The PDK used here is ASAP7 with modified .lib files: the timing, capacitance and power values were changed, while the .lef, .gds and wire RC files are unchanged. All results below are for the modified .lib, and differ from what the original PDK gives.

<file path="src/rtl/gray_seq_decoder_if.sv">
// gray_seq_decoder_if
//   Bundles the sample stream and the decoder results.
//   master: drives in_valid/gray_in/clr_err, observes results (testbench/upstream)
//   slave : the decoder itself
//   in_valid, gray_in, clr_err        : sample strobe, Gray sample, error-counter clear
//   bin_out, step_up, step_dn, err    : decoded value and one-cycle classification pulses
//   locked, pos, err_cnt              : lock flag, modulo position, saturating error count
interface gray_seq_decoder_if #(
  parameter int WIDTH  = 3,
  parameter int POS_W  = 8,
  parameter int ERRC_W = 4
);
  logic              in_valid;
  logic [WIDTH-1:0]  gray_in;
  logic              clr_err;
  logic [WIDTH-1:0]  bin_out;
  logic              step_up;
  logic              step_dn;
  logic              err;
  logic              locked;
  logic [POS_W-1:0]  pos;
  logic [ERRC_W-1:0] err_cnt;

  modport master (
    output in_valid, gray_in, clr_err,
    input  bin_out, step_up, step_dn, err, locked, pos, err_cnt
  );

  modport slave (
    input  in_valid, gray_in, clr_err,
    output bin_out, step_up, step_dn, err, locked, pos, err_cnt
  );
endinterface

</file>
<file path="src/rtl/gray_seq_decoder.sv">
// gray_seq_decoder
//   Samples a Gray-coded state stream, decodes it to binary, classifies every
//   transition as step up / step down / hold / illegal and tracks a modulo
//   position plus a saturating error count. All outputs are registered
//   (one cycle from the in_valid sample).
//   clk   : system clock, rising edge
//   reset : synchronous, active-high, overrides everything
//   bus   : slave side of gray_seq_decoder_if (sample in, results out)
module gray_seq_decoder #(
  parameter int WIDTH  = 3,
  parameter int POS_W  = 8,
  parameter int ERRC_W = 4
) (
  input  logic              clk,
  input  logic              reset,
  gray_seq_decoder_if.slave bus
);

  localparam logic [1:0] UNLOCKED = 2'd0;
  localparam logic [1:0] LOCKED   = 2'd1;
  localparam logic [1:0] FAULT    = 2'd2;

  logic [1:0]        state_q, state_d;
  logic [WIDTH-1:0]  bin_q, bin_d;     // also serves as prev_bin
  logic              up_q, up_d;
  logic              dn_q, dn_d;
  logic              err_q, err_d;
  logic [POS_W-1:0]  pos_q, pos_d;
  logic [ERRC_W-1:0] errc_q, errc_d;

  function automatic logic [WIDTH-1:0] gray2bin(input logic [WIDTH-1:0] g);
    logic [WIDTH-1:0] b;
    b[WIDTH-1] = g[WIDTH-1];
    for (int i = WIDTH - 2; i >= 0; i--) b[i] = b[i+1] ^ g[i];
    return b;
  endfunction

  logic [WIDTH-1:0] new_bin, prev_gray, diff, bin_inc, bin_dec;
  logic             one_bit;

  // Previous Gray sample is re-encoded from the stored binary value rather
  // than kept in a second register; the two are always consistent.
  assign prev_gray = bin_q ^ (bin_q >> 1);
  assign new_bin   = gray2bin(bus.gray_in);
  assign diff      = bus.gray_in ^ prev_gray;
  // Hamming distance of exactly one: nonzero and a power of two.
  assign one_bit   = (diff != '0) && ((diff & (diff - WIDTH'(1))) == '0);
  assign bin_inc   = bin_q + WIDTH'(1);
  assign bin_dec   = bin_q - WIDTH'(1);

  always_comb begin
    state_d = state_q;
    bin_d   = bin_q;
    up_d    = 1'b0;
    dn_d    = 1'b0;
    err_d   = 1'b0;
    pos_d   = pos_q;
    if (bus.in_valid) begin
      case (state_q)
        LOCKED: begin
          if (diff == '0) begin
            // hold: nothing changes
          end else if (one_bit && new_bin == bin_inc) begin
            up_d  = 1'b1;
            bin_d = new_bin;
            pos_d = pos_q + POS_W'(1);
          end else if (one_bit && new_bin == bin_dec) begin
            dn_d  = 1'b1;
            bin_d = new_bin;
            pos_d = pos_q - POS_W'(1);
          end else begin
            // d>=2, or a single-bit flip that lands on a non-adjacent code
            err_d   = 1'b1;
            bin_d   = new_bin;
            state_d = FAULT;
          end
        end
        default: begin
          // UNLOCKED and FAULT both (re)seed on the next sample, no pulses
          bin_d   = new_bin;
          state_d = LOCKED;
        end
      endcase
    end
  end

  // Clear applies first so a same-cycle error leaves the count at one.
  always_comb begin
    errc_d = bus.clr_err ? '0 : errc_q;
    if (err_d && errc_d != '1) errc_d = errc_d + ERRC_W'(1);
  end

  always_ff @(posedge clk) begin
    if (reset) begin
      state_q <= UNLOCKED;
      bin_q   <= '0;
      up_q    <= 1'b0;
      dn_q    <= 1'b0;
      err_q   <= 1'b0;
      pos_q   <= '0;
      errc_q  <= '0;
    end else begin
      state_q <= state_d;
      bin_q   <= bin_d;
      up_q    <= up_d;
      dn_q    <= dn_d;
      err_q   <= err_d;
      pos_q   <= pos_d;
      errc_q  <= errc_d;
    end
  end

  assign bus.bin_out = bin_q;
  assign bus.step_up = up_q;
  assign bus.step_dn = dn_q;
  assign bus.err     = err_q;
  assign bus.locked  = (state_q == LOCKED);
  assign bus.pos     = pos_q;
  assign bus.err_cnt = errc_q;

endmodule

</file>
<file path="src/flat_wrapper.sv">
// flat-port wrapper written by rule: the top's interface ports become plain ports
module gray_seq_decoder_flat 
#(
  parameter int WIDTH  = 3,
  parameter int POS_W  = 8,
  parameter int ERRC_W = 4
)
  (clk, reset, bus_in_valid, bus_gray_in, bus_clr_err, bus_bin_out, bus_step_up, bus_step_dn, bus_err, bus_locked, bus_pos, bus_err_cnt);
  gray_seq_decoder_if #(.WIDTH(WIDTH), .POS_W(POS_W), .ERRC_W(ERRC_W)) bus_i ();
  input  logic clk;
  input  logic reset;
  input wire logic [$bits(bus_i.in_valid)-1:0] bus_in_valid;
  input wire logic [$bits(bus_i.gray_in)-1:0] bus_gray_in;
  input wire logic [$bits(bus_i.clr_err)-1:0] bus_clr_err;
  output wire logic [$bits(bus_i.bin_out)-1:0] bus_bin_out;
  output wire logic [$bits(bus_i.step_up)-1:0] bus_step_up;
  output wire logic [$bits(bus_i.step_dn)-1:0] bus_step_dn;
  output wire logic [$bits(bus_i.err)-1:0] bus_err;
  output wire logic [$bits(bus_i.locked)-1:0] bus_locked;
  output wire logic [$bits(bus_i.pos)-1:0] bus_pos;
  output wire logic [$bits(bus_i.err_cnt)-1:0] bus_err_cnt;
  assign bus_i.in_valid = bus_in_valid;
  assign bus_i.gray_in = bus_gray_in;
  assign bus_i.clr_err = bus_clr_err;
  assign bus_bin_out = bus_i.bin_out;
  assign bus_step_up = bus_i.step_up;
  assign bus_step_dn = bus_i.step_dn;
  assign bus_err = bus_i.err;
  assign bus_locked = bus_i.locked;
  assign bus_pos = bus_i.pos;
  assign bus_err_cnt = bus_i.err_cnt;
  gray_seq_decoder #(.WIDTH(WIDTH), .POS_W(POS_W), .ERRC_W(ERRC_W)) u_core (.clk(clk), .reset(reset), .bus(bus_i));
endmodule
</file>
<file path="config.mk">
export PLATFORM = asap7
export DESIGN_NAME = gray_seq_decoder_flat
export DESIGN_NICKNAME = d
export VERILOG_FILES = /design/src/rtl/gray_seq_decoder_if.sv /design/src/rtl/gray_seq_decoder.sv /design/src/flat_wrapper.sv
export SDC_FILE = /design/constraint.sdc
export NUM_CORES = 1
export LEC_CHECK = 0
export BUFFER_PORTS_ARGS = -buffer_cell BUFx4_ASAP7_75t_R
export CORE_ASPECT_RATIO = 0.5
export CORE_UTILIZATION = 40
export CORNER = WC
export CTS_CLUSTER_DIAMETER = 20
export DETAILED_ROUTE_END_ITERATION = 10
export SLEW_MARGIN = 5
export SYNTH_ARGS = -nofsm -noshare
export SYNTH_HDL_FRONTEND = slang
export SYNTH_SLANG_ARGS = --single-unit
export WC_NLDM_LIB_FILES = /design/modified/asap7sc7p5t_AO_RVT_SS_nldm_211120.lib /design/modified/asap7sc7p5t_INVBUF_RVT_SS_nldm_220122.lib /design/modified/asap7sc7p5t_OA_RVT_SS_nldm_211120.lib /design/modified/asap7sc7p5t_SIMPLE_RVT_SS_nldm_211120.lib /design/modified/asap7sc7p5t_SEQ_RVT_SS_nldm_220123.lib
</file>
<file path="constraint.sdc">
# times in ps, capacitances in fF
create_clock -name clk -period 580 [get_ports clk]
set_input_delay 29 -clock clk [delete_from_list [all_inputs] [get_ports clk]]
set_output_delay 29 -clock clk [all_outputs]
set_load 10 [all_outputs]
</file>
<file path="asap7_excerpts/config.mk">
# From asap7/config.mk (excerpt)
# The design's config.mk overrides what is set with ?=.
export DONT_USE_CELLS          = *x1p*_ASAP7* *xp*_ASAP7*
export DONT_USE_CELLS          += SDF* ICG*
export IO_PLACER_H             ?= M4
export IO_PLACER_V             ?= M5
export MIN_ROUTING_LAYER       ?= M2
export MIN_CLK_ROUTING_LAYER   ?= M4
export MAX_ROUTING_LAYER       ?= M7
</file>
<file path="asap7_excerpts/tech.lef">
# From asap7/lef/asap7_tech_1x_201209.lef (excerpt)
LAYER M1
  TYPE ROUTING ;
  DIRECTION VERTICAL ;
  PITCH 0.036 ;
  WIDTH 0.018 ;
END M1
LAYER M2
  TYPE ROUTING ;
  DIRECTION HORIZONTAL ;
  WIDTH 0.018 ;
  PITCH 0.045 0.036 ;
END M2
LAYER M3
  TYPE ROUTING ;
  DIRECTION VERTICAL ;
  PITCH 0.036 ;
  WIDTH 0.018 ;
END M3
LAYER M4
  TYPE ROUTING ;
  DIRECTION HORIZONTAL ;
  PITCH 0.048 ;
  WIDTH 0.024 ;
END M4
LAYER M5
  TYPE ROUTING ;
  DIRECTION VERTICAL ;
  PITCH 0.048 ;
  WIDTH 0.024 ;
END M5
LAYER M6
  TYPE ROUTING ;
  DIRECTION HORIZONTAL ;
  PITCH 0.064 ;
  WIDTH 0.032 ;
END M6
LAYER M7
  TYPE ROUTING ;
  DIRECTION VERTICAL ;
  PITCH 0.064 ;
  WIDTH 0.032 ;
  TYPE ROUTING ;
  DIRECTION VERTICAL ;
END M7
# From asap7/lef/asap7sc7p5t_28_R_1x_220121a.lef (excerpt)
SITE asap7sc7p5t
  CLASS CORE ;
  SIZE 0.054 BY 0.270 ;
END asap7sc7p5t
</file>
<file path="asap7_excerpts/setRC.tcl">
# From asap7/setRC.tcl (excerpt)
# Resistance in kohm and capacitance in fF, per um of wire. Final timing uses extracted values instead.
set_layer_rc -layer M2 -resistance 4.62311E-02 -capacitance 1.84542E-01
set_layer_rc -layer M3 -resistance 3.63251E-02 -capacitance 1.53955E-01
set_layer_rc -layer M4 -resistance 2.03083E-02 -capacitance 1.89434E-01
set_layer_rc -layer M5 -resistance 1.93005E-02 -capacitance 1.71593E-01
set_layer_rc -layer M6 -resistance 1.18619E-02 -capacitance 1.76146E-01
set_layer_rc -layer M7 -resistance 1.25311E-02 -capacitance 1.47030E-01
set_wire_rc -signal -resistance 3.23151E-02 -capacitance 1.73323E-01
set_wire_rc -clock -resistance 5.13971E-02 -capacitance 1.44549E-01
</file>
<file path="asap7_excerpts/modified/cells.lib">
/* modified .lib: these are not the original PDK's values */
/* Excerpt of the modified library that the flow read. It holds, for a selection of cell families,
   the type with the most instances after synthesis. It also covers part of the worst setup path
   after layout. Some of that path's arcs have their delay table, with only the index points near
   the path's slews and loads. Of an arc's conditions, only those that set its delay on the path are
   kept. The other tables are samples, cut to their first index points. Units and nominal
   conditions, the same in each file, are given once. Everything else is left out. */
/* /design/modified/asap7sc7p5t_AO_RVT_SS_nldm_211120.lib (modified) */
library (asap7sc7p5t_AO_RVT_SS_nldm_211120) {
  delay_model : table_lookup;
  capacitive_load_unit (1,ff);
  leakage_power_unit : "1pW";
  time_unit : "1ps";
  voltage_unit : "1V";
  input_threshold_pct_fall : 50;
  input_threshold_pct_rise : 50;
  nom_voltage : 0.63;
  output_threshold_pct_fall : 50;
  output_threshold_pct_rise : 50;
  slew_lower_threshold_pct_fall : 10;
  slew_lower_threshold_pct_rise : 10;
  slew_upper_threshold_pct_fall : 90;
  slew_upper_threshold_pct_rise : 90;
  lu_table_template (delay_template_7x7_x1) {
    variable_1 : input_net_transition;
    variable_2 : total_output_net_capacitance;
  }
  cell (AO21x1_ASAP7_75t_R) {
    area : 0.08748;
    leakage_power () {
      value : 1388.15;
    }
    pin (Y) {
      direction : output;
      function : "(A1 * A2) + (B)";
      max_capacitance : 46.08;
      timing () {
        related_pin : "A1";
        timing_sense : positive_unate;
        timing_type : combinational;
        cell_rise (delay_template_7x7_x1) {
          index_1 ("5, 10");
          index_2 ("0.72, 1.44, 2.88");
          values ( \
            "15.9448, 19.3377, 25.5888", \
            "16.7607, 20.1557, 26.4059" \
          );
        }
      }
    }
    pin (A1) {
      direction : input;
      capacitance : 0.576247;
    }
    pin (A2) {
      direction : input;
      capacitance : 0.591642;
    }
    pin (B) {
      direction : input;
      capacitance : 0.592638;
    }
  }
}
/* /design/modified/asap7sc7p5t_INVBUF_RVT_SS_nldm_220122.lib (modified) */
library (asap7sc7p5t_INVBUF_RVT_SS_nldm_211120) {
  lu_table_template (delay_template_7x7_x1) {
    variable_1 : input_net_transition;
    variable_2 : total_output_net_capacitance;
  }
  power_lut_template (power_template_7x7_x1) {
    variable_1 : input_transition_time;
    variable_2 : total_output_net_capacitance;
  }
  cell (BUFx6f_ASAP7_75t_R) {
    area : 0.1458;
    leakage_power () {
      value : 3168.32;
    }
    pin (Y) {
      direction : output;
      function : "A";
      max_capacitance : 184.32;
      timing () {
        related_pin : "A";
        timing_sense : positive_unate;
        timing_type : combinational;
        cell_rise (delay_template_7x7_x1) {
          index_1 ("5, 10");
          index_2 ("2.88, 5.76");
          values ( \
            "22.7922, 26.9966", \
            "24.9033, 29.1793" \
          );
        }
      }
    }
    pin (A) {
      direction : input;
      capacitance : 1.30951;
    }
  }
  cell (INVx1_ASAP7_75t_R) {
    area : 0.04374;
    leakage_power () {
      value : 622.299;
    }
    pin (Y) {
      direction : output;
      function : "!A";
      max_capacitance : 46.08;
      timing () {
        related_pin : "A";
        timing_sense : negative_unate;
        timing_type : combinational;
        cell_fall (delay_template_7x7_x1) {
          index_1 ("40, 80, 160");
          index_2 ("1.44, 2.88");
          values ( \
            "24.9455, 33.8397", \
            "34.1902, 46.6695", \
            "46.502, 63.6979" \
          );
        }
      }
      internal_power () {
        related_pin : "A";
        rise_power (power_template_7x7_x1) {
          index_1 ("5, 10");
          index_2 ("0.72, 1.44, 2.88");
          values ( \
            "0.1419, 0.144091, 0.145648", \
            "0.137844, 0.140966, 0.142802" \
          );
        }
      }
    }
    pin (A) {
      direction : input;
      capacitance : 0.804485;
    }
  }
}
/* /design/modified/asap7sc7p5t_OA_RVT_SS_nldm_211120.lib (modified) */
library (asap7sc7p5t_OA_RVT_SS_nldm_211120) {
  lu_table_template (delay_template_7x7_x1) {
    variable_1 : input_net_transition;
    variable_2 : total_output_net_capacitance;
  }
  power_lut_template (power_template_7x7_x1) {
    variable_1 : input_transition_time;
    variable_2 : total_output_net_capacitance;
  }
  cell (OA211x2_ASAP7_75t_R) {
    area : 0.11664;
    leakage_power () {
      value : 1459.07;
    }
    pin (Y) {
      direction : output;
      function : "(A1 * B * C) + (A2 * B * C)";
      max_capacitance : 92.16;
      internal_power () {
        related_pin : "C";
        when : "(!A1 * A2 * B)";
        rise_power (power_template_7x7_x1) {
          index_1 ("5, 10");
          index_2 ("1.44, 2.88");
          values ( \
            "0.171603, 0.1761", \
            "0.170796, 0.175306" \
          );
        }
      }
    }
    pin (A1) {
      direction : input;
      capacitance : 0.425367;
    }
    pin (A2) {
      direction : input;
      capacitance : 0.452519;
    }
    pin (B) {
      direction : input;
      capacitance : 0.343045;
    }
    pin (C) {
      direction : input;
      capacitance : 0.352647;
    }
  }
  cell (OAI21x1_ASAP7_75t_R) {
    area : 0.11664;
    pin (Y) {
      direction : output;
      function : "(!A1 * !A2) + (!B)";
      max_capacitance : 46.08;
      timing () {
        related_pin : "A2";
        timing_sense : negative_unate;
        timing_type : combinational;
        cell_rise (delay_template_7x7_x1) {
          index_1 ("5, 10, 20, 40");
          index_2 ("0.72, 1.44");
          values ( \
            "14.1165, 18.4592", \
            "15.3909, 19.7359", \
            "17.7782, 22.1446", \
            "21.635, 26.573" \
          );
        }
      }
    }
    pin (A1) {
      direction : input;
      capacitance : 0.966546;
    }
    pin (A2) {
      direction : input;
      capacitance : 0.821905;
    }
    pin (B) {
      direction : input;
      capacitance : 1.09751;
    }
  }
}
/* /design/modified/asap7sc7p5t_SIMPLE_RVT_SS_nldm_211120.lib (modified) */
library (asap7sc7p5t_SIMPLE_RVT_SS_nldm_211120) {
  lu_table_template (delay_template_7x7_x1) {
    variable_1 : input_net_transition;
    variable_2 : total_output_net_capacitance;
  }
  cell (AND3x1_ASAP7_75t_R) {
    area : 0.08748;
    leakage_power () {
      value : 1281.63;
    }
    pin (Y) {
      direction : output;
      function : "(A * B * C)";
      max_capacitance : 46.08;
    }
    pin (A) {
      direction : input;
      capacitance : 0.576101;
    }
    pin (B) {
      direction : input;
      capacitance : 0.53669;
    }
    pin (C) {
      direction : input;
      capacitance : 0.53586;
    }
  }
  cell (AND4x2_ASAP7_75t_R) {
    area : 0.11664;
    pin (Y) {
      direction : output;
      function : "(A * B * C * D)";
      max_capacitance : 92.16;
      timing () {
        related_pin : "B";
        timing_sense : positive_unate;
        timing_type : combinational;
        cell_fall (delay_template_7x7_x1) {
          index_1 ("40, 80");
          index_2 ("1.44, 2.88, 5.76");
          values ( \
            "36.594, 40.9334, 48.4268", \
            "46.6814, 51.3113, 58.9982" \
          );
        }
      }
    }
    pin (A) {
      direction : input;
      capacitance : 0.579514;
    }
    pin (B) {
      direction : input;
      capacitance : 0.535652;
    }
    pin (C) {
      direction : input;
      capacitance : 0.531842;
    }
    pin (D) {
      direction : input;
      capacitance : 0.550398;
    }
  }
  cell (FAx1_ASAP7_75t_R) {
    area : 0.20412;
    leakage_power () {
      value : 3333.92;
    }
    pin (CON) {
      direction : output;
      function : "(!A * !B) + (!A * !CI) + (!B * !CI)";
      max_capacitance : 46.08;
      timing () {
        related_pin : "CI";
        timing_sense : negative_unate;
        timing_type : combinational;
        when : "(A * !B)";
        cell_fall (delay_template_7x7_x1) {
          index_1 ("10, 20, 40, 80");
          index_2 ("0.72, 1.44, 2.88");
          values ( \
            "22.6998, 29.5566, 43.1021", \
            "26.1254, 32.935, 46.4821", \
            "33.2639, 40.1714, 53.4035", \
            "43.9801, 52.9835, 68.3234" \
          );
        }
      }
    }
    pin (SN) {
      direction : output;
      function : "(A * B * !CI) + (A * !B * CI) + (!A * B * CI) + (!A * !B * !CI)";
      max_capacitance : 46.08;
    }
    pin (A) {
      direction : input;
      capacitance : 1.64779;
    }
    pin (B) {
      direction : input;
      capacitance : 1.80297;
    }
    pin (CI) {
      direction : input;
      capacitance : 1.36818;
    }
  }
  cell (NAND2x1_ASAP7_75t_R) {
    area : 0.08748;
    leakage_power () {
      value : 703.731;
    }
    pin (Y) {
      direction : output;
      function : "(!A) + (!B)";
      max_capacitance : 46.08;
      timing () {
        related_pin : "A";
        timing_sense : negative_unate;
        timing_type : combinational;
        cell_rise (delay_template_7x7_x1) {
          index_1 ("5, 10");
          index_2 ("0.72, 1.44, 2.88");
          values ( \
            "13.1337, 17.2982, 25.4518", \
            "14.5763, 18.7766, 26.964" \
          );
        }
      }
    }
    pin (A) {
      direction : input;
      capacitance : 0.924899;
    }
    pin (B) {
      direction : input;
      capacitance : 0.924444;
    }
  }
  cell (NOR2x1_ASAP7_75t_R) {
    area : 0.08748;
    leakage_power () {
      value : 1393.11;
    }
    pin (Y) {
      direction : output;
      function : "(!A * !B)";
      max_capacitance : 46.08;
    }
    pin (A) {
      direction : input;
      capacitance : 1.06243;
    }
    pin (B) {
      direction : input;
      capacitance : 1.07989;
    }
  }
  cell (NOR2x2_ASAP7_75t_R) {
    area : 0.1458;
    pin (Y) {
      direction : output;
      function : "(!A * !B)";
      max_capacitance : 92.16;
      timing () {
        related_pin : "A";
        timing_sense : negative_unate;
        timing_type : combinational;
        cell_rise (delay_template_7x7_x1) {
          index_1 ("20, 40, 80, 160");
          index_2 ("1.44, 2.88");
          values ( \
            "18.0097, 22.698", \
            "21.7107, 27.2491", \
            "26.1931, 33.2366", \
            "30.6336, 40.0318" \
          );
        }
      }
    }
    pin (A) {
      direction : input;
      capacitance : 2.04545;
    }
    pin (B) {
      direction : input;
      capacitance : 2.17776;
    }
  }
  cell (OR3x1_ASAP7_75t_R) {
    area : 0.08748;
    leakage_power () {
      value : 1237.79;
    }
    pin (Y) {
      direction : output;
      function : "(A) + (B) + (C)";
      max_capacitance : 46.08;
    }
    pin (A) {
      direction : input;
      capacitance : 0.713933;
    }
    pin (B) {
      direction : input;
      capacitance : 0.664174;
    }
    pin (C) {
      direction : input;
      capacitance : 0.664851;
    }
  }
  cell (OR5x1_ASAP7_75t_R) {
    area : 0.11664;
    pin (Y) {
      direction : output;
      function : "(A) + (B) + (C) + (D) + (E)";
      max_capacitance : 46.08;
      timing () {
        related_pin : "D";
        timing_sense : positive_unate;
        timing_type : combinational;
        cell_fall (delay_template_7x7_x1) {
          index_1 ("20, 40, 80");
          index_2 ("0.72, 1.44");
          values ( \
            "70.4428, 77.3154", \
            "73.6357, 80.5028", \
            "79.1365, 86.0093" \
          );
        }
      }
    }
    pin (A) {
      direction : input;
      capacitance : 0.627975;
    }
    pin (B) {
      direction : input;
      capacitance : 0.565161;
    }
    pin (C) {
      direction : input;
      capacitance : 0.563152;
    }
    pin (D) {
      direction : input;
      capacitance : 0.564816;
    }
    pin (E) {
      direction : input;
      capacitance : 0.613171;
    }
  }
  cell (XNOR2x2_ASAP7_75t_R) {
    area : 0.16038;
    leakage_power () {
      value : 2295.97;
    }
    pin (Y) {
      direction : output;
      function : "(A * B) + (!A * !B)";
      max_capacitance : 92.16;
      timing () {
        related_pin : "A";
        timing_sense : positive_unate;
        timing_type : combinational;
        when : "B";
        cell_rise (delay_template_7x7_x1) {
          index_1 ("5, 10");
          index_2 ("1.44, 2.88, 5.76");
          values ( \
            "26.7475, 31.6838, 40.2128", \
            "27.8575, 32.7955, 41.3254" \
          );
        }
      }
    }
    pin (A) {
      direction : input;
      capacitance : 0.974366;
    }
    pin (B) {
      direction : input;
      capacitance : 0.927494;
    }
  }
}
/* /design/modified/asap7sc7p5t_SEQ_RVT_SS_nldm_220123.lib (modified) */
library (asap7sc7p5t_SEQ_RVT_SS_nldm_220123) {
  lu_table_template (delay_template_7x7) {
    variable_1 : input_net_transition;
    variable_2 : total_output_net_capacitance;
  }
  power_lut_template (passive_power_template_7x1) {
    variable_1 : input_transition_time;
  }
  cell (DFFHQNx1_ASAP7_75t_R) {
    area : 0.2916;
    leakage_power () {
      value : 1763.01;
    }
    pin (QN) {
      direction : output;
      function : "IQN";
      max_capacitance : 46.08;
      timing () {
        related_pin : "CLK";
        timing_sense : non_unate;
        timing_type : rising_edge;
        cell_rise (delay_template_7x7) {
          index_1 ("40, 80, 160");
          index_2 ("5.76, 11.52");
          values ( \
            "100.397, 131.556", \
            "108.896, 140.048", \
            "120.958, 152.121" \
          );
        }
      }
    }
    pin (CLK) {
      direction : input;
      capacitance : 0.451104;
      internal_power () {
        when : "(!D * !QN)";
        fall_power (passive_power_template_7x1) {
          index_1 ("5, 10, 20");
          values ( \
            "0.518997, 0.516579, 0.511867" \
          );
        }
      }
    }
    pin (D) {
      direction : input;
      capacitance : 0.529973;
    }
    ff (IQN,IQNN) {
      clocked_on : "CLK";
      next_state : "!D";
    }
  }
}
</file>
# results with the modified .lib
# After elaboration in Yosys (flattened, before gate mapping)

Cells that the tools add are included.

Bitwise gates (word level): 8
Reduce and logical (&&, ||, !) cells: 13
Equal/unequal tests: 7
Multiplexer cells: 17
Add/sub/neg operators: 6

Operators with widths:

| operator                                         | number |
|---|---|
| 2-to-1 mux 8 bit                                 | 2 |
| adder 8 x 1 -> 8 bit, second input constant      | 1 |
| 2-to-1 mux 2 bit                                 | 4 |
| 2-to-1 mux 4 bit                                 | 2 |
| AND reduction 4 bit                              | 2 |
| subtractor 8 x 1 -> 8 bit, second input constant | 1 |
| 2-to-1 mux 1 bit                                 | 7 |
| == test 3 bit                                    | 2 |
| zero test 3 bit                                  | 2 |
| 2-to-1 mux 3 bit                                 | 2 |
| inequality test 2 bit, second input constant     | 3 |
| subtractor 3 x 1 -> 3 bit, second input constant | 2 |
| OR reduction 5 bit                               | 1 |
| adder 4 x 1 -> 4 bit, second input constant      | 1 |
| logical AND 1 bit                                | 4 |
| inequality test 4 bit, second input constant     | 1 |
| OR reduction 4 bit                               | 1 |
| adder 3 x 1 -> 3 bit, second input constant      | 1 |
| AND 3 bit                                        | 1 |
| inverter 1 bit                                   | 3 |
| nonzero test 3 bit                               | 1 |
| bitwise XOR 3 x 2 -> 3 bit                       | 1 |
| bitwise XOR 3 bit                                | 1 |
| == test 2 x 1 -> 1 bit, second input constant    | 1 |
| 3 further kinds                                  | 4 |

Output and inout port bits: 19
Logic and storage cells: 58
Input port bits: 7
Register bits: 20

# Longest topological paths before layout

Depth after elaboration: 14
Depth in mapped cells: 11
Gate-level depth less buffers: 10

# Worst setup path before layout

Ideal clock, no wire load.

Path type: reg-to-reg
Start: reg u_core.bin_q[2], in the netlist u_core.bus.bin_out[2]
End: reg u_core.pos_q[4], in the netlist u_core.bus.pos[4]
Arrival: 568.5 ps
Slack: -10.7 ps
Required time: 557.8 ps
Path buffers: 1
Cell stages (with the launch flop): 11
Clock period less this slack: 590.7 ps
Library setup time: 22.2 ps
Path through: DFFHQNx1 INVx1 AND4x2 OR4x2 NOR2x2 FAx1 AND3x1 AO22x2 XNOR2x1 OA211x2 BUFx6f

Word-level cells in the longest chain between the ends: 9
Elaborated cells between the ends (all ways): 18
Those cells by class: add/sub: 3; eq/ne: 2; mux: 1; bitwise: 4; reduce/logical: 8

Ends and longest elaborated chain:

| what                                        | line                                           | source |
|---|---|---|
| start: declaration                          | gray_seq_decoder.sv:24                         | `logic [WIDTH-1:0] bin_q, bin_d;` |
| start signal: assignment                    | gray_seq_decoder.sv:104                        | `bin_q <= bin_d;` |
| bitwise XOR 3 x 2 -> 3 bit                  | gray_seq_decoder.sv:43                         | `assign prev_gray = bin_q ^ (bin_q >> 1);` |
| bitwise XOR 3 bit                           | gray_seq_decoder.sv:45                         | `assign diff = bus.gray_in ^ prev_gray;` |
| subtractor 3 x 1 -> 3 bit                   | gray_seq_decoder.sv:47                         | `assign one_bit = (diff != '0) && ((diff & (diff - WIDTH'(1))) == '0);` |
| AND 3 bit                                   | gray_seq_decoder.sv:47                         |  |
| zero test 3 bit                             | gray_seq_decoder.sv:47                         |  |
| logical AND 1 bit                           | gray_seq_decoder.sv:47                         |  |
| logical AND 1 bit, on equally long branches | gray_seq_decoder.sv:67, gray_seq_decoder.sv:63 |  |
| nonzero test 2 bit (no source line)         | -                                              |  |
| AND reduction 4 bit (no source line)        | -                                              |  |
| end signal: assignment                      | gray_seq_decoder.sv:108                        | `pos_q <= pos_d;` |
| end: declaration                            | gray_seq_decoder.sv:28                         | `logic [POS_W-1:0] pos_q, pos_d;` |

Several ways; a longest one is shown, not always the timed one.
A chain may end at the register's enable or synchronous reset.

# Final worst setup path

Start: reg u_core.bin_q[0], in the netlist u_core.bus.bin_out[0]
End: reg u_core.pos_q[6], in the netlist u_core.bus.pos[6]

The elaborated chain is that of the path after synthesis.

# Use of the excerpt's cells after synthesis

Cells by type:

| cell                          | number | area (um^2) |
|---|---|---|
| INVx1                         | 28     | 1.225 |
| DFFHQNx1                      | 20     | 5.832 |
| AND3x1                        | 14     | 1.225 |
| OA211x2                       | 11     | 1.283 |
| NAND2x1                       | 11     | 0.962 |
| OR3x1                         | 11     | 0.962 |
| AO21x1                        | 10     | 0.875 |
| BUFx6f                        | 7      | 1.021 |
| NOR2x1                        | 7      | 0.612 |
| XNOR2x2                       | 5      | 0.802 |
| OAI21x1                       | 4      | 0.467 |
| AND4x2                        | 3      | 0.350 |
| FAx1                          | 1      | 0.204 |
| NOR2x2                        | 1      | 0.146 |
| OR5x1                         | 1      | 0.117 |
| types not in the excerpt (24) | 61     | 7.013 |
| total                         | 195    | 23.095 |

# Cell delays on the worst setup path of the routed design

With extracted wires. A load is pins plus wire; the timer also models wire resistance, so a delay can differ from the table's value at that load.

Path type: reg-to-reg
Clock arrival at the launching flip-flop: 84.7 ps

Arc by arc:

| cell     | timing arc | edge in and out | wire delay to the input (ps) | input transition (ps) | load (fF) | cell delay (ps) |
|---|---|---|---|---|---|---|
| DFFHQNx1 | CLK->QN    | rise->rise      | 0.0                          | 40.1                  | 8.97      | 117.3 |
| INVx1    | A->Y       | rise->fall      | 1.1                          | 120.4                 | 2.32      | 49.4 |
| AND4x2   | B->Y       | fall->fall      | 0.2                          | 55.3                  | 0.85      | 38.6 |
| OR4x2    | C->Y       | fall->fall      | 0.1                          | 11.6                  | 4.87      | 83.0 |
| NOR2x2   | A->Y       | fall->rise      | 1.0                          | 47.3                  | 2.06      | 25.0 |
| FAx1     | CI->CON    | rise->fall      | 0.1                          | 29.0                  | 2.44      | 45.4 |
| OR5x1    | D->Y       | fall->fall      | 0.2                          | 73.1                  | 0.67      | 77.7 |
| OA22x2   | A2->Y      | fall->fall      | 0.1                          | 24.9                  | 1.66      | 41.4 |
| OAI21x1  | A2->Y      | fall->rise      | 0.1                          | 18.6                  | 0.62      | 16.8 |
| AND3x1   | C->Y       | rise->rise      | 0.0                          | 29.4                  | 0.61      | 37.2 |

Arrival: 619.4 ps
Required time: 649.2 ps
Slack: 29.8 ps

# results with the modified .lib
==> impl_metrics.ini <==
[clocking]
clock_latency_ps = 85
htreeDepth = 1
cts.hold.buffers_added = 4
clk_transition_reported_paths_ps = 40
cts_resized = 0
cts_max_path_buffers = 2
clock-sinks = 20
ctsRootBufferMaster = BUFx4
cts_inserted_buffers = 3
cts_tree = built
cts_setup_buffers = 0

[synthesis]
synth_fp_nets = 203
synth.avg_cell_area_um2 = 0.118
yosys_register_bits = 20
async_flop_share_pct = 0
synthTopCellsByArea = DFFHQNx1 25%, OA211x2 5.6%, AND3x1 5.3%
synth.most_common_cell = INVx1
yosysTopAreaCellShare_pct = 25.3
synth_cell_types = 39
yosysWarningCount = 1
synthCells = 195
syn_area_um2 = 23.1
synthTopCellsByCount = 28 x INVx1, 20 x DFFHQNx1, 14 x AND3x1
synth_flop_cell = DFFHQNx1
yosysTopAreaCell = DFFHQNx1
yosysSeqAreaShare_pct = 25.3

[status]
status = finished clean

[place]
place.gp.congestion = 0.505
io_buffers = 25
hpwl_um = 333

[routing]
wl_per_cell_um = 1.71
post_drt_via_cell_ratio = 6.70
via_count = 1703
drtIter0Drc = 39
firstDrtPassIters = 3
drc = 0
ant_nets = 0
wirelength_um = 435

[global_route]
grt_util_all_layers_pct = 5.98
first_global_vias = 1624
grt_overflow = 0
grt_pass1_wl_um = 729
grt_max_degree = 15

[sta]
setup_tns_ps = 0
period_share_pct = 94.9
final-setup-viol-count = 0
max-slew-margin-rel_pct = 52.1
period_minus_slack_ps = 550
drv_slew = 0
tightestPinTransition_ps = 153
fin_skew_ps = 4.06
grt_setup_unrepaired = false
timing.final.hold_violations = 0
fmax_mhz = 1820

[critical_path]
worstSetupPathType = flop to flop
ff2ff_setup_slack_ps = 30
rr_worst_depth = 9
critPathLaunchType = flop
cp.arrival_ps = 619
path_max_fanout = 11
reg2reg_to = u_core.bus.pos[6]
cp-end-kind = flop
r2r-start = u_core.bus.bin_out[0]
worst_ep_required_time_ps = 649

[power_and_ir_drop]
switching_share_pct = 32.6
p_leak_nw = 263
powerDensity_nw_per_um2 = 3900
power_mw = 0.101
p_int_mw = 0.0679
power_frac_clock_pct = 20.8
ir_drop_uv = 1350
seq_power_share_pct = 41.5
p_sw_mw = 0.0330
p_comb_share_pct = 37.7

[floorplanning]
fp.dieH_um = 7.37
core-area_um2 = 54.9
dieArea_um2 = 94.0
rows = 19
initial_utilization_pct = 42.1
ios = 26
die_w_um = 12.7

[job]
cap_violations = 0

[worst_hold_path]
worstHoldEndpoint = u_core.state_q[0]
hold_class = primary input to flop
hold_depth = 3
worstHoldStart = reset

[final_layout]
areaGrowthSynthToFinish_pct = 12.4
antennaDiodeCount = 0
final_nets = 225
drive_above_1_share_pct = 39.8
worst max-delay path by stage:
stage / end / start / cells past startpoint / slack (ps)
after global routing: u_core.bus.pos[6] / u_core.bus.bin_out[0] / 9 / 8
after floorplan: u_core.bus.pos[4] / u_core.bus.bin_out[0] / 10 / 5
after CTS: u_core.bus.pos[6] / u_core.bus.bin_out[0] / 9 / 33
final: u_core.bus.pos[6] / u_core.bus.bin_out[0] / 9 / 30
after global placement: u_core.bus.pos[6] / u_core.bus.bin_out[2] / 9 / 46
after detailed placement: u_core.bus.pos[6] / u_core.bus.bin_out[0] / 9 / 35
power groups by stage:
stage                     logic (mW)  clock network (mW)  registers, mW
final                         0.0381              0.0211         0.0419
after floorplan               0.0348                   0         0.0424
after CTS                     0.0383              0.0213         0.0419
after global placement        0.0376                   0         0.0435
after global routing          0.0397              0.0223         0.0421
after detailed placement      0.0378                   0         0.0435
cell usage in the layout (no fill, tap or decap), types with 3 or more instances in the layout:
cell type | Yosys | layout
AND2x2 | 5 | 5
AND2x4 | 3 | 3
AND3x1 | 14 | 14
AND4x1 | 6 | 6
AND4x2 | 3 | 3
AND5x1 | 3 | 3
AO21x1 | 10 | 10
BUFx2 | 6 | 9
BUFx4 | 0 | 28
DFFHQNx1 | 20 | 20
INVx1 | 28 | 27
INVx2 | 2 | 4
NAND2x1 | 11 | 11
NOR2x1 | 7 | 7
OA211x2 | 11 | 11
OA21x2 | 4 | 4
OAI21x1 | 4 | 4
OR3x1 | 11 | 11
OR4x1 | 4 | 4
XNOR2x2 | 5 | 5
XOR2x2 | 5 | 5
sequential cells by signal (all words and copies together) (netlist names):
name	flops
u_core.bus.bin_out	3
u_core.bus.step_dn	1
u_core.bus.err	1
u_core.bus.step_up	1
u_core.bus.pos	8
u_core.bus.err_cnt	4
u_core.state_q	2
logic make-up (layout without fill, tap and decap cells):
group	Yosys count	after routing	synth area share (%)
AO/OA/AOI/OAI	39	39	19.4
XOR/XNOR	12	12	8.46
adder cells (fa/ha/maj)	1	1	0.884
buffers and inverters	47	68	13.8
flip-flops	20	20	25.3
AND/OR/NAND/NOR	76	76	32.2
final cells by class:
type                    count  area, µm²
fillers                   278       28.9
multi-input cells         128       14.1
flip-flops and latches     20       5.83
repair buffers             34       3.21
inverters                  30       1.36
well taps                  38       1.11
clock buffers               3      0.306
clock inverters             1     0.0583
per-stage QoR:
stage	hold WS, ps	instances	setup WS, ps	util (%)	instance area [µm²]
floorplan	43.6	195	5.32	-	23.1
global placement	68.3	246	46.3	46.1	25.3
detailed placement	68.8	246	34.8	46.1	25.3
CTS	3.89	254	33.1	47.3	26.0
global route	5.22	254	8.27	47.3	26.0
finish	4.20	254	29.8	47.3	26.0
critical path: stages (launching register included):
cell and delay (ps):
DFFHQNx1 117, INVx1 49, AND4x2 39, OR4x2 83, NOR2x2 25, FAx1 45
OR5x1 78, OA22x2 41, OAI21x1 17, AND3x1 37
layer usage:
metal / track usage (%) / wire length (µm) / share of wire, %
M7: 0 / 0 / 0
M3: 12.1 / 202 / 46
M6: 0 / 0 / 0
M5: 1.53 / 14 / 3.2
M4: 1.55 / 33 / 7.6
M2: 13.9 / 185 / 43
Power figures use the tool's default switching activity.
